===== src/rtl/rice_inst_decode_stage.sv =====
// RV32I/RV64I instruction-decode stage: classifies {pc, inst}, extracts fields and a
// sign-extended immediate, and registers the result behind a valid/ready skid buffer.
module rice_inst_decode_stage #(
  parameter int XLEN     = 32,
  parameter int PC_WIDTH = XLEN
) (
  input  logic                i_clk,
  input  logic                i_rst_n,
  input  logic                i_flush,
  input  logic                i_valid,
  output logic                o_ready,
  input  logic [PC_WIDTH-1:0] i_pc,
  input  logic [31:0]         i_inst,
  output logic                o_valid,
  input  logic                i_ready,
  output logic [PC_WIDTH-1:0] o_pc,
  output logic [6:0]          o_opcode,
  output logic [2:0]          o_inst_type,
  output logic [4:0]          o_rs1,
  output logic [4:0]          o_rs2,
  output logic [4:0]          o_rd,
  output logic [2:0]          o_funct3,
  output logic [6:0]          o_funct7,
  output logic [XLEN-1:0]     o_imm,
  output logic                o_illegal
);

  localparam logic [6:0] OPC_LOAD     = 7'b0000011;
  localparam logic [6:0] OPC_MISC_MEM = 7'b0001111;
  localparam logic [6:0] OPC_OP_IMM   = 7'b0010011;
  localparam logic [6:0] OPC_AUIPC    = 7'b0010111;
  localparam logic [6:0] OPC_STORE    = 7'b0100011;
  localparam logic [6:0] OPC_OP       = 7'b0110011;
  localparam logic [6:0] OPC_LUI      = 7'b0110111;
  localparam logic [6:0] OPC_BRANCH   = 7'b1100011;
  localparam logic [6:0] OPC_JALR     = 7'b1100111;
  localparam logic [6:0] OPC_JAL      = 7'b1101111;
  localparam logic [6:0] OPC_SYSTEM   = 7'b1110011;

  localparam logic [2:0] TYPE_R = 3'd0;
  localparam logic [2:0] TYPE_I = 3'd1;
  localparam logic [2:0] TYPE_S = 3'd2;
  localparam logic [2:0] TYPE_B = 3'd3;
  localparam logic [2:0] TYPE_U = 3'd4;
  localparam logic [2:0] TYPE_J = 3'd5;

  // Widen a 32-bit immediate to XLEN by replicating bit 31.
  function automatic logic signed [XLEN-1:0] sext32(input logic signed [31:0] v);
    logic signed [XLEN-1:0] r;
    r = v;
    return r;
  endfunction

  logic                skid_vld;
  logic [PC_WIDTH-1:0] skid_pc;
  logic [31:0]         skid_inst;

  logic                vld_p1;
  logic [PC_WIDTH-1:0] pc_p1;
  logic [6:0]          opcode_p1;
  logic [2:0]          type_p1;
  logic [4:0]          rs1_p1, rs2_p1, rd_p1;
  logic [2:0]          funct3_p1;
  logic [6:0]          funct7_p1;
  logic [XLEN-1:0]     imm_p1;
  logic                illegal_p1;

  logic                accept;
  logic                load_out;
  logic [PC_WIDTH-1:0] src_pc;
  logic [31:0]         src_inst;

  logic [2:0]          type_p0;
  logic [4:0]          rs1_p0, rs2_p0, rd_p0;
  logic [2:0]          funct3_p0;
  logic [6:0]          funct7_p0;
  logic signed [31:0]  imm32_p0;
  logic                illegal_p0;

  assign o_ready  = !skid_vld;
  assign accept   = i_valid && !skid_vld;
  assign load_out = !vld_p1 || i_ready;
  // A full skid buffer is always older than the live input, so it feeds the output first.
  assign src_pc   = skid_vld ? skid_pc   : i_pc;
  assign src_inst = skid_vld ? skid_inst : i_inst;

  // ---- stage p0: combinational decode of the selected source ----
  always_comb begin
    type_p0    = TYPE_R;
    rs1_p0     = '0;
    rs2_p0     = '0;
    rd_p0      = '0;
    funct3_p0  = '0;
    funct7_p0  = '0;
    imm32_p0   = '0;
    illegal_p0 = 1'b0;
    case (src_inst[6:0])
      OPC_OP: begin
        rs1_p0    = src_inst[19:15];
        rs2_p0    = src_inst[24:20];
        rd_p0     = src_inst[11:7];
        funct3_p0 = src_inst[14:12];
        funct7_p0 = src_inst[31:25];
      end
      OPC_LOAD, OPC_OP_IMM, OPC_JALR, OPC_MISC_MEM, OPC_SYSTEM: begin
        type_p0   = TYPE_I;
        rs1_p0    = src_inst[19:15];
        rd_p0     = src_inst[11:7];
        funct3_p0 = src_inst[14:12];
        imm32_p0  = {{20{src_inst[31]}}, src_inst[31:20]};
      end
      OPC_STORE: begin
        type_p0   = TYPE_S;
        rs1_p0    = src_inst[19:15];
        rs2_p0    = src_inst[24:20];
        funct3_p0 = src_inst[14:12];
        imm32_p0  = {{20{src_inst[31]}}, src_inst[31:25], src_inst[11:7]};
      end
      OPC_BRANCH: begin
        type_p0   = TYPE_B;
        rs1_p0    = src_inst[19:15];
        rs2_p0    = src_inst[24:20];
        funct3_p0 = src_inst[14:12];
        imm32_p0  = {{19{src_inst[31]}}, src_inst[31], src_inst[7],
                     src_inst[30:25], src_inst[11:8], 1'b0};
      end
      OPC_LUI, OPC_AUIPC: begin
        type_p0  = TYPE_U;
        rd_p0    = src_inst[11:7];
        imm32_p0 = {src_inst[31:12], 12'b0};
      end
      OPC_JAL: begin
        type_p0  = TYPE_J;
        rd_p0    = src_inst[11:7];
        imm32_p0 = {{11{src_inst[31]}}, src_inst[31], src_inst[19:12],
                    src_inst[20], src_inst[30:21], 1'b0};
      end
      // Any opcode outside the base set, including inst[1:0] != 2'b11, lands here.
      default: illegal_p0 = 1'b1;
    endcase
  end

  // ---- stage p1: control for output register and skid buffer ----
  always_ff @(posedge i_clk or negedge i_rst_n) begin
    if (!i_rst_n) begin
      vld_p1   <= 1'b0;
      skid_vld <= 1'b0;
    end else if (i_flush) begin
      vld_p1   <= 1'b0;
      skid_vld <= 1'b0;
    end else if (load_out) begin
      vld_p1   <= skid_vld || accept;
      skid_vld <= 1'b0;
    end else if (accept) begin
      skid_vld <= 1'b1;
    end
  end

  always_ff @(posedge i_clk or negedge i_rst_n) begin
    if (!i_rst_n) begin
      skid_pc    <= '0;
      skid_inst  <= '0;
      pc_p1      <= '0;
      opcode_p1  <= '0;
      type_p1    <= TYPE_R;
      rs1_p1     <= '0;
      rs2_p1     <= '0;
      rd_p1      <= '0;
      funct3_p1  <= '0;
      funct7_p1  <= '0;
      imm_p1     <= '0;
      illegal_p1 <= 1'b0;
    end else if (!i_flush) begin
      if (load_out && (skid_vld || accept)) begin
        pc_p1      <= src_pc;
        opcode_p1  <= src_inst[6:0];
        type_p1    <= type_p0;
        rs1_p1     <= rs1_p0;
        rs2_p1     <= rs2_p0;
        rd_p1      <= rd_p0;
        funct3_p1  <= funct3_p0;
        funct7_p1  <= funct7_p0;
        imm_p1     <= sext32(imm32_p0);
        illegal_p1 <= illegal_p0;
      end
      if (!load_out && accept) begin
        skid_pc   <= i_pc;
        skid_inst <= i_inst;
      end
    end
  end

  assign o_valid     = vld_p1;
  assign o_pc        = pc_p1;
  assign o_opcode    = opcode_p1;
  assign o_inst_type = type_p1;
  assign o_rs1       = rs1_p1;
  assign o_rs2       = rs2_p1;
  assign o_rd        = rd_p1;
  assign o_funct3    = funct3_p1;
  assign o_funct7    = funct7_p1;
  assign o_imm       = imm_p1;
  assign o_illegal   = illegal_p1;

endmodule


===== config.mk =====
export PLATFORM = ihp-sg13g2
export DESIGN_NAME = rice_inst_decode_stage
export DESIGN_NICKNAME = d
export VERILOG_FILES = /design/src/rtl/rice_inst_decode_stage.sv
export SDC_FILE = /design/constraint.sdc
export NUM_CORES = 1
export LEC_CHECK = 0
export BUFFER_PORTS_ARGS = -buffer_cell sg13g2_buf_2
export CAP_MARGIN = 20
export CORE_MARGIN = 25
export CORE_UTILIZATION = 35
export CTS_BUF_LIST = sg13g2_buf_8
export CTS_CLUSTER_DIAMETER = 150
export DETAILED_ROUTE_END_ITERATION = 10
export PLACE_DENSITY_LB_ADDON = 0.2
export SYNTH_ARGS = -nofsm -noshare
export SYNTH_HDL_FRONTEND = slang
export SYNTH_SLANG_ARGS = --single-unit

===== constraint.sdc =====
create_clock -name i_clk -period 2.11 [get_ports i_clk]
set_input_delay 0.1055 -clock i_clk [delete_from_list [all_inputs] [get_ports i_clk]]
set_output_delay 0.1055 -clock i_clk [all_outputs]
set_load 0.005 [all_outputs]

* After elaboration in Yosys (flattened, before gate mapping)
Cells that the tools add are included.
Operators by class: eq/ne operators 11, muxes and demuxes 15, bitwise operators 1, reduce and logical (&&, ||, !) cells 18
Operators with widths (count):
- $pmux W32 S5 | 1
- $mux W32 | 2
- $eq A7 B7 Y1 const B | 4
- $eq A7 B6 Y1 const B | 3
- $mux W5 | 3
- $pmux W3 S5 | 1
- $eq A7 B5 Y1 const B | 2
- $reduce_or A11 Y1 | 1
- $reduce_or A9 Y1 | 1
- $reduce_or A8 Y1 | 1
- $eq A7 B2 Y1 const B | 1
- $eq A7 B4 Y1 const B | 1
- $mux W7 | 1
- $mux W1 | 6
- $reduce_or A5 Y1 | 1
- $reduce_and A2 Y1 | 2
- $logic_and A1 B1 Y1 | 3
- $logic_not A1 Y1 | 3
- $mux W3 | 1
- $reduce_bool A3 Y1 | 1
- $reduce_or A3 Y1 | 1
- $logic_or A1 B1 Y1 | 2
- $reduce_bool A2 Y1 | 1
- $reduce_or A2 Y1 | 1
- $not A1 Y1 | 1
Storage, ports and cells: register bits 166, input port bits 69, output and inout port bits 102

* Logic depth before layout (Yosys ltp)
Gate-level depths: netlist of run 1.
word-level depth 5, gate-level depth with buffers 9

* Worst setup path before layout of run 1
No wires, ideal clock.
path type register to register, from register skid_vld, to register imm_p1[21] (netlist: o_imm[21]), data arrival time 1.071 ns, required time 1.986 ns, path slack 0.915 ns, cell stages (with the launch flop) 9, buffers on the path 3, period minus slack after synthesis 1.195 ns, cells stage by stage dfrbpq_1 buf_16 buf_16 and2_1 a22oi_1 a21oi_2 nor3_2 buf_8 o21ai_1
Between the ends: word-level cells in the longest chain between the ends 5, elaborated cells on any way between the ends 19, those cells by class eq/ne (10); mux (2); reduce/logical (7)
RTL lines:
- start: declaration | RTL line 54 | logic skid_vld;
- start signal: assignment | RTL line 147 | skid_vld <= 1'b0;
- start signal: assignment | RTL line 150 | skid_vld <= 1'b0;
- start signal: assignment | RTL line 153 | skid_vld <= 1'b0;
- parallel branches: the longest is 5 deep, another holds $mux W32
- end signal: assignment | RTL line 183 | imm_p1 <= sext32(imm32_p0);
- end: declaration | RTL line 65 | logic [XLEN-1:0] imm_p1;
Parallel ways; which one is timed is not known. A chain may end at the register's enable or synchronous reset.

* Worst setup path in the final report of run 1
from register skid_vld, to register imm_p1[26] (netlist: o_imm[26])
The elaborated chain is that of the path after synthesis.

==> results.yml, run 1 <==
route:
  drc_errors: 0
  via_per_inst: 5.828
  postRouteWirelength_um: 32700
  dr.pass1.iters: 4
  drtIter0Drc: 243
  num_vias: 6131
  wl_per_cell_um: 31.08
  postRouteAntennaNets: 0
cts:
  clkTransAtPathRegs_ns: 0.03
  cts_hold_buffers: 50
  cts_buffers: 49
  clock_latency_ns: 0.31
  postCtsSetupBuffers: 0
  clkSinkCount: 166
  cts_tree: "built"
  cts_resized: 0
  cts-root-buf: "buf_8"
  cts_max_path_buffers: 3
  cts_max_level: 5
final_layout:
  fin_nets: 1117
  drive_above_1_share: 0.2224
  fill_cells: 2342
  areaGrowthSynthToFinish_pct: 27.14
  n_antenna_cell: 0
pwr:
  peakVddDrop_mv: 7.652
  power_density_mw_per_mm2: 473.8
  switching_share: 0.1726
  p_leak_nw: 1455
  power_switching_mw: 1.460
  p_int_mw: 6.997
  combPwrFrac: 0.093
  p_seq_frac: 0.593
  pwr-share-clk: 0.314
place:
  hpwl_um: 25780
  portBuffers: 170
  gp_congestion: 0.5489
run:
  cap_violations: 0
synth:
  synth_nets: 791
  ys_ff_latch: 166
  yosysTopAreaCellShare: 0.5792
  synth.largest_area_cell: "dfrbpq_1"
  syn_area_sq_mm: 0.01404
  synth.most_common_cell: "dfrbpq_1"
  synth_area_per_cell_sq_um: 19.45
  synthTopCellsByArea: "dfrbpq_1 (58%), mux2_1 (12%), o21ai_1 (5.8%), nand2_1 (5.1%), and2_1 (3.6%)"
  synthCells: 722
  synth_ff_type: "dfrbpq_1"
  synth_cell_types: 31
  synth_commonest_cells: "dfrbpq_1 (166), nand2_1 (99), mux2_1 (90), o21ai_1 (89), and2_1 (55)"
  synth_seq_area_share: 0.5792
  yosysWarnings: 1
worst_setup_path:
  critical_path_class: "flop to flop"
  rr_worst_depth: 8
  critPathBufInv: 3
  arrival_ns: 1.87
  worstPathRequired_ns: 2.29
  r2r_setup_slack_ns: 0.42
  slowest_stage: "nor3_2"
  cp_cell_sequence: "buf_1 -> buf_1 -> nor2b_1 -> a22oi_1 -> a21oi_2 -> nor3_2 -> buf_1 -> o21ai_1"
  crit_path_start: "skid_vld"
  worst_r2r_endpoint: "o_imm[26]"
  crit_path_frequent_cell: "buf_1"
  crit_family: "buffers and inverters"
  r2r_start: "skid_vld"
  worstPathMaxFanout: 8
  slowest_delay_ns: 0.27
  critPathCaptureType: "flop"
  start_kind: "flop"
  crit_cells: 8
  critPathCapture: "o_imm[26]"
die:
  ios: 171
  tap_cells: 0
  dieArea_sq_mm: 0.06265
  die_y_um: 250.3
  core-area_sq_mm: 0.03925
  start_util: 0.3578
  die_w_um: 250.3
  rows: 52
timing:
  tns_ns: 0
  final_hold_viol_count: 0
  finalCritPeriodShare: 0.8011
  setup_violations: 0
  post-route-min-period_ns: 1.690
  max_slew_margin: 0.8376
  tightest_slew_ns: 0.4072
  rsz0062_at_grt: "no"
  fmax_ghz: 0.5916
  drv_slew: 0
  clock_skew_ns: 0.007383
  hold-worst-slack_ns: 0.02034
  drv_fanout: 1
grt:
  grt_max_degree: 17
  grt_pass1_vias: 6765
  grt_pass1_wl_um: 49270
  antenna_found_initial: 0
  grt-ovfl-total: 0
  grt_use_total: 0.06954
min_path:
  hold_path.class: "primary input to flop"
run_status:
  outcome: "finished with violations"
  violations: "max-fanout violations"
[worst min-delay path by stage]
stage	slack, ns	end	startpoint	cells after the start
global placement	0.27	o_valid	i_flush	2
floorplan	0.16	o_valid	i_flush	1
global route	-0.001	skid_inst[9]	i_inst[9]	2
finish	0.02	skid_pc[28]	i_pc[28]	2
CTS	0.0008	skid_pc[28]	i_pc[28]	2
detailed placement	0.26	o_valid	i_flush	2
[final cells by class]
cell class	instances	area (sq um)	share of cell area
flip-flops and latches	166	8132	0.4555
multi-input cells	491	5269	0.2952
repair buffers	328	3195	0.1790
clock buffers	49	1156	0.06474
inverters	12	67.13	0.003761
clock inverters	6	32.66	0.001829
[through the flow]
stage                     worst slack (ns)  instance area, sq um  instances  total power [mW]    util
final                               0.4197                 17850       1052             8.458  0.4548
after global routing                0.2571                 17850       1052             8.768  0.4548
after global placement              0.4974                 15780        943             5.777  0.4021
after CTS                           0.4374                 17790       1048             8.506  0.4532
after detailed placement            0.4414                 15780        943             5.781  0.4021
after floorplan                     0.9149                 14040        722             5.413       -
[registers in the layout, summed over array words and instances (netlist names), 3 cells and up]
register / cells
o_pc: 32
o_inst_type: 3
o_rs1: 5
o_funct3: 3
skid_inst: 32
o_funct7: 7
o_imm: 32
o_opcode: 7
o_rd: 5
skid_pc: 32
o_rs2: 5
[cell usage in the layout, fill, tap and decap left out, types with 2 or more instances in the layout]
master,count
mux2_1,90
buf_1,98
buf_2,175
nand2_1,99
a21o_1,3
or3_1,11
a21oi_2,2
nor4_2,2
nor2b_1,11
a221oi_1,5
nand3b_1,2
o21ai_1,89
buf_8,49
dlygate4sd3_1,54
a21oi_1,50
inv_1,17
nor2_1,11
dfrbpq_1,166
nand3_1,12
and2_1,55
a22oi_1,24
nor3_1,7
nand2b_1,10
nor3_2,3
[cell families (layout without fill, tap and decap cells)]
logic type	Yosys count	in the layout	synth area share
and+or+nand+nor	227	227	0.1396
DFF	166	166	0.5792
buffers and inverters	65	395	0.04562
muxes	90	90	0.1163
AOI/OAI and AO/OA	173	173	0.1183
xor gates and xnor gates	1	1	0.001034
[power by group through the flow]
stage               logic [mW]  registers, mW  clock network, mW
finish                   0.784           5.02               2.66
global route             0.873           5.06               2.84
CTS                      0.792           5.02               2.69
detailed placement       0.729           5.05                  0
floorplan                0.404           5.01                  0
global placement         0.727           5.05                  0
[layer usage]
metal / vias up / routed length [um] / track usage
Metal2: 2806 / 16470 / 0.1584
Metal1: 3292 / - / -
Metal4: 0 / 215 / 0.0002779
Metal5: - / 0 / 0
Metal3: 33 / 16020 / 0.1227
No activity file was read; power rests on OpenSTA's default activity.
==> run 2, diff against run 1 <==
- ABC_AREA: not set -> 1
- clock period: 2.11 -> 1.5 ns (I/O delays scaled with it)
==> run 2 against run 1 <==
- the flow still finishes with violations (max-fanout violations)
- critical path depth is 5 higher
- non-clock buffer count is 48 higher
- fmax is 19% higher
- wire length is 1.9% higher
- die area is 1.9% lower
- setup slack worse by 0.34 ns
- register-to-register slack worse by 0.34 ns
- worst hold slack better by 0.051 ns
- cell count is 14% higher
- first-iteration DRC count is 9.5% lower
- critical endpoint is now o_rd[0]
==> results.yml, run 2 <==
route:
  wl_per_cell_um: 27.72
  drtIter0Drc: 220
  num_vias: 6658
  drc_errors: 0
  dr.pass1.iters: 4
  via_per_inst: 5.539
  postRouteAntennaNets: 0
  postRouteWirelength_um: 33320
pwr:
  peakVddDrop_mv: 28.03
  p_leak_nw: 1349
  p_total_mw: 12.07
  power_density_mw_per_mm2: 657.0
place:
  gp_congestion: 0.5263
  hpwl_um: 26080
  place_inst: 1069
  portBuffers: 170
synth:
  yosysWarnings: 1
  synth_ff_type: "dfrbpq_1"
  synth_seq_area_share: 0.5931
  ys_ff_latch: 166
  synth_area_per_cell_sq_um: 16.76
  synth.most_common_cell: "nand2_1"
  synth.largest_area_cell: "dfrbpq_1"
  yosysTopAreaCellShare: 0.5931
  synthTopCellsByArea: "dfrbpq_1 (59%), nand2_1 (12%), o21ai_1 (9.4%), mux2_1 (5.3%), inv_1 (3.1%)"
  synth_cell_types: 23
  synth_commonest_cells: "nand2_1 (236), dfrbpq_1 (166), o21ai_1 (142), inv_1 (78), mux2_1 (40)"
  synth_nets: 887
  syn_area_sq_mm: 0.01371
  synthCells: 818
worst_setup_path:
  critical_path_class: "flop to flop"
  r2r_setup_slack_ns: 0.08
  crit_cells: 13
  start_kind: "flop"
  critPathCapture: "o_rd[0]"
  crit_family: "simple AND/OR/NAND/NOR gates"
  rr_worst_depth: 13
  worstPathMaxFanout: 8
  worst_r2r_endpoint: "o_rd[0]"
  critPathCaptureType: "flop"
  slowest_delay_ns: 0.23
  critPathBufInv: 4
  worstPathRequired_ns: 1.69
  slowest_stage: "dfrbpq_2"
  r2r_start: "skid_vld"
  crit_path_start: "skid_vld"
  arrival_ns: 1.61
  cp_cell_sequence: "buf_8 -> nand2_2 -> nand2_1 -> nand2_2 -> buf_2 -> nor3_2 -> nand2_2 -> nor2_1 -> inv_2 -> nand4_1 -> buf_2 -> nand2_1 -> nand2_1"
die:
  ios: 171
  tap_cells: 0
  rows: 51
  die_w_um: 247.9
  dieArea_sq_mm: 0.06147
  die_y_um: 247.9
  start_util: 0.3605
  core-area_sq_mm: 0.03803
timing:
  drv_slew: 0
  tns_ns: 0
  fmax_ghz: 0.7047
  max_slew_margin: 0.9048
  post-route-min-period_ns: 1.419
  final_hold_viol_count: 0
  hold-worst-slack_ns: 0.07128
  clock_skew_ns: 0.006396
  finalCritPeriodShare: 0.9460
  setup_violations: 0
  rsz0062_at_grt: "yes"
  tightest_slew_ns: 0.2386
  drv_fanout: 1
final_layout:
  fin_nets: 1267
  drive_above_1_share: 0.2379
  final_cells: 1202
  n_antenna_cell: 0
  utilization: 0.4831
  final_cell_mix: "nand2_1 (229), buf_2 (190), dfrbpq_1 (165)"
  final_common_cell: "nand2_1"
  areaGrowthSynthToFinish_pct: 34.01
  fill_cells: 2248
cts:
  clkTransAtPathRegs_ns: 0.03
  cts-root-buf: "buf_8"
  cts_max_path_buffers: 3
  cts_tree: "built"
  clock_latency_ns: 0.31
  cts_max_level: 5
  cts_buffers: 49
  clkSinkCount: 166
grt:
  grt_max_degree: 17
  antenna_found_initial: 0
  grt-ovfl-total: 0
  grt_pass1_vias: 7075
  grt_pass1_wl_um: 49310
  grt_use_total: 0.07068
run:
  cap_violations: 0
run_status:
  outcome: "finished with violations"
  violations: "max-fanout violations"
min_path:
  hold_path.class: "primary input to flop"
run 2: cell type report:
type | instances | area [sq um] | area share
inverters | 85 | 475.4 | 0.02587
flip-flops and latches | 166 | 8134 | 0.4427
clock buffers | 49 | 1156 | 0.06290
multi-input cells | 520 | 4754 | 0.2587
repair buffers | 376 | 3823 | 0.2081
clock inverters | 6 | 32.66 | 0.001777
run 2: kinds of logic (layout without fill, tap and decap cells):
group / after synthesis / in the layout / synth area share
mux: 40 / 40 / 0.05293
buf+inv: 132 / 516 / 0.06339
simple gates: 296 / 296 / 0.1650
compound gates: 184 / 184 / 0.1255
flops: 166 / 166 / 0.5931
run 2: worst reg2reg max path, stage by stage, from the launching register on:
cell and delay (ns):
dfrbpq_2 0.23, buf_8 0.10, nand2_2 0.04, nand2_1 0.05
nand2_2 0.06, buf_2 0.09, nor3_2 0.15, nand2_2 0.10
nor2_1 0.12, inv_2 0.07, nand4_1 0.08, buf_2 0.12
nand2_1 0.06, nand2_1 0.04
run 2: what timing repair did:
action / CTS / global route
hold endpoints to repair: 66 / 0
hold buffers: 66 / 0
setup endpoints to repair: 10 / 67
pin swaps: 0 / 6
gates resized for setup: 1 / 25
setup buffers: 0 / 12
run 2: power by group:
group	total [mW]	internal [mW]	switching [mW]
Clock	3.75	2.40	1.34
Combinational	1.19	0.632	0.556
Sequential	7.14	6.90	0.238
Total	12.1	9.93	2.14
run 2: through the flow:
step / instance area (sq um) / worst slack [ns]
after global routing: 18370 / -0.04400
after CTS: 18170 / 0.01476
after detailed placement: 15900 / -0.006144
after global placement: 15900 / 0.01694
final: 18370 / 0.08103
after floorplan: 13710 / 0.2836
run 2: worst min path at each step:
stage / slack, ns / startpoint / end / cells past startpoint
2_1_floorplan: 0.17 / i_rst_n / o_funct3[0] / 0
5_1_grt: 0.03 / i_valid / skid_vld / 4
4_1_cts: 0.03 / i_valid / skid_vld / 4
3_5_place_dp: 0.27 / i_inst[7] / skid_inst[7] / 3
6_report: 0.07 / i_valid / skid_vld / 4
3_3_place_gp: 0.27 / i_inst[7] / skid_inst[7] / 3
run 2: routing by layer:
layer / track usage / vias up / wire [um]
Metal1: - / 3554 / -
Metal2: 0.1667 / 3030 / 17260
Metal3: 0.1189 / 74 / 15390
Metal4: 0.001963 / 0 / 668
Metal5: 0 / - / 0
==> run 3, diff against run 2 <==
- BUFFER_PORTS_ARGS: -buffer_cell sg13g2_buf_2 -> -buffer_cell sg13g2_buf_4
==> run 3 against run 2 <==
- the flow still finishes with violations (max-fanout violations)
- total power up 1.3%
- first-iteration DRC count up 9.1%
- clock skew up 0.0016 ns
- global-route usage about the same
- setup slack better by 0.016 ns
- sequential share of layout area down 2.2 points
- worst hold slack better by 0.042 ns
- utilization up 2.5 points
- register-to-register slack better by 0.02 ns
- critical path depth down 1
- critical path type unchanged
- critical endpoint is now o_imm[29]
==> results.yml, run 3 (synthesized netlist as in run 2, its figures left out) <==
min_path:
  hold_path.class: "primary input to flop"
  min_path_cells: 4
  hp-start: "i_ready"
  whs_endpoint: "o_valid"
timing:
  setup_violations: 0
  drv_slew: 0
  drv_fanout: 1
  post-route-min-period_ns: 1.403
  fmax_ghz: 0.7129
  finalCritPeriodShare: 0.9351
  hold-worst-slack_ns: 0.1130
  tightest_slew_ns: 0.2715
  max_slew_margin: 0.8917
  final_hold_viol_count: 0
  clock_skew_ns: 0.007993
die:
  tap_cells: 0
  rows: 51
  die_y_um: 247.9
  ios: 171
  core-area_sq_mm: 0.03803
  die_w_um: 247.9
  start_util: 0.3605
  dieArea_sq_mm: 0.06147
worst_setup_path:
  critical_path_class: "flop to flop"
  crit_path_frequent_cell: "nand2_2"
  worstPathRequired_ns: 1.68
  start_kind: "flop"
  cp_cell_sequence: "buf_1 -> o21ai_1 -> buf_1 -> nor2_1 -> a21oi_2 -> nand2_2 -> nand2_2 -> nand2_2 -> nand2_2 -> buf_2 -> nor2b_1 -> nor2b_1"
  arrival_ns: 1.58
  slowest_delay_ns: 0.24
  crit_cells: 12
  worstPathMaxFanout: 5
  r2r_start: "skid_vld"
  slowest_stage: "o21ai_1"
  worst_r2r_endpoint: "o_imm[29]"
  critPathBufInv: 3
  critPathCaptureType: "flop"
  rr_worst_depth: 12
  crit_family: "simple AND/OR/NAND/NOR gates"
  r2r_setup_slack_ns: 0.1
cts:
  cts-root-buf: "buf_8"
  clock_latency_ns: 0.31
  cts_max_level: 5
  cts_buffers: 49
  cts_tree: "built"
  clkSinkCount: 166
  cts_max_path_buffers: 3
  clkTransAtPathRegs_ns: 0.03
place:
  hpwl_um: 26060
  gp_congestion: 0.5258
  portBuffers: 170
pwr:
  power_switching_mw: 2.135
  pwr-share-clk: 0.305
  p_int_mw: 10.09
  p_seq_frac: 0.585
  peakVddDrop_mv: 10.07
  p_leak_nw: 1318
  power_density_mw_per_mm2: 632.6
  p_total_mw: 12.23
  combPwrFrac: 0.111
  switching_share: 0.1746
grt:
  grt-ovfl-total: 0
  gr-usage-metal4: 0.001402
  grt_busiest_layer: "Metal2"
  grt_pass1_vias: 7291
  grt_max_degree: 17
  antenna_found_initial: 0
  gr-usage-metal3: 0.1190
  grt_use_total: 0.07106
  use_metal2: 0.1689
  grt_pass1_wl_um: 49970
final_layout:
  fin_nets: 1275
  utilization: 0.5083
  n_antenna_cell: 0
  final_cell_mix: "nand2_1 (232), buf_4 (181), dfrbpq_1 (165)"
  areaGrowthSynthToFinish_pct: 40.98
  drive_above_1_share: 0.2372
  final_common_cell: "nand2_1"
route:
  postRouteAntennaNets: 0
  wl_per_cell_um: 27.23
  dr.pass1.iters: 4
  num_vias: 6670
  postRouteWirelength_um: 32950
  drc_errors: 0
  drtIter0Drc: 240
  via_per_inst: 5.512
run_status:
  violations: "max-fanout violations"
  outcome: "finished with violations"
run:
  cap_violations: 0
## run 3: area by class of cell
class                      count  area [sq um]
fill                        2182         18700
sequential                   166          8134
timing repair buffer         384          4781
multi-input combinational    520          4748
clock buffer                  49          1156
inverter                      85         479.0
clock inverter                 6         32.66
## run 3: power by group through the flow
| stage | combinational [mW] | clock (mW) | sequential, mW |
|---|---|---|---|
| floorplan | 0.533 | 0 | 7.13 |
| global placement | 1.24 | 0 | 7.19 |
| detailed placement | 1.25 | 0 | 7.19 |
| CTS | 1.37 | 3.78 | 7.16 |
| global route | 1.50 | 3.99 | 7.20 |
| finish | 1.35 | 3.73 | 7.15 |
## run 3: through the flow
stage / setup slack [ns] / std cells / TNS (ns) / cell area, sq um
finish: 0.09728 / 1210 / 0 / 19330
global route: -0.007267 / 1210 / -0.01068 / 19330
floorplan: 0.2836 / 818 / 0 / 13710
global placement: 0.02806 / 1079 / 0 / 16920
detailed placement: -0.02006 / 1081 / -0.06876 / 16940
CTS: 0.04948 / 1203 / 0 / 19230
## run 3: per-layer routing
layer | wire, um | vias up | part of all wire
Metal2 | 17090 | 3040 | 0.52
Metal4 | 486 | 0 | 0.015
Metal5 | 0 | - | 0
Metal1 | - | 3572 | -
Metal3 | 15380 | 58 | 0.47
## run 3: how the worst max path moves through the flow
stage	from	end	slack [ns]
detailed placement	skid_vld	o_pc[4]	-0.02
floorplan	skid_vld	o_funct3[0]	0.28
global placement	skid_vld	o_pc[5]	0.03
global route	skid_vld	o_imm[9]	-0.007
finish	skid_vld	o_imm[29]	0.1
CTS	skid_vld	o_imm[25]	0.05
## run 3: timing repair
item | 4_1_cts | 5_1_grt
hold endpoints to repair | 67 | 0
gates resized for setup | 5 | 14
endpoints found under the setup margin | 14 | 69
setup buffers | 0 | 7
pin swaps | 0 | 5
hold buffers | 67 | 0
## run 3: worst register-to-register path, stage by stage, from the launching register on
cell      delay, ns
dfrbpq_2       0.21
buf_1          0.09
o21ai_1        0.24
buf_1          0.15
nor2_1         0.06
a21oi_2        0.07
nand2_2        0.06
nand2_2        0.07
nand2_2        0.08
nand2_2        0.05
buf_2          0.11
nor2b_1        0.04
nor2b_1        0.05
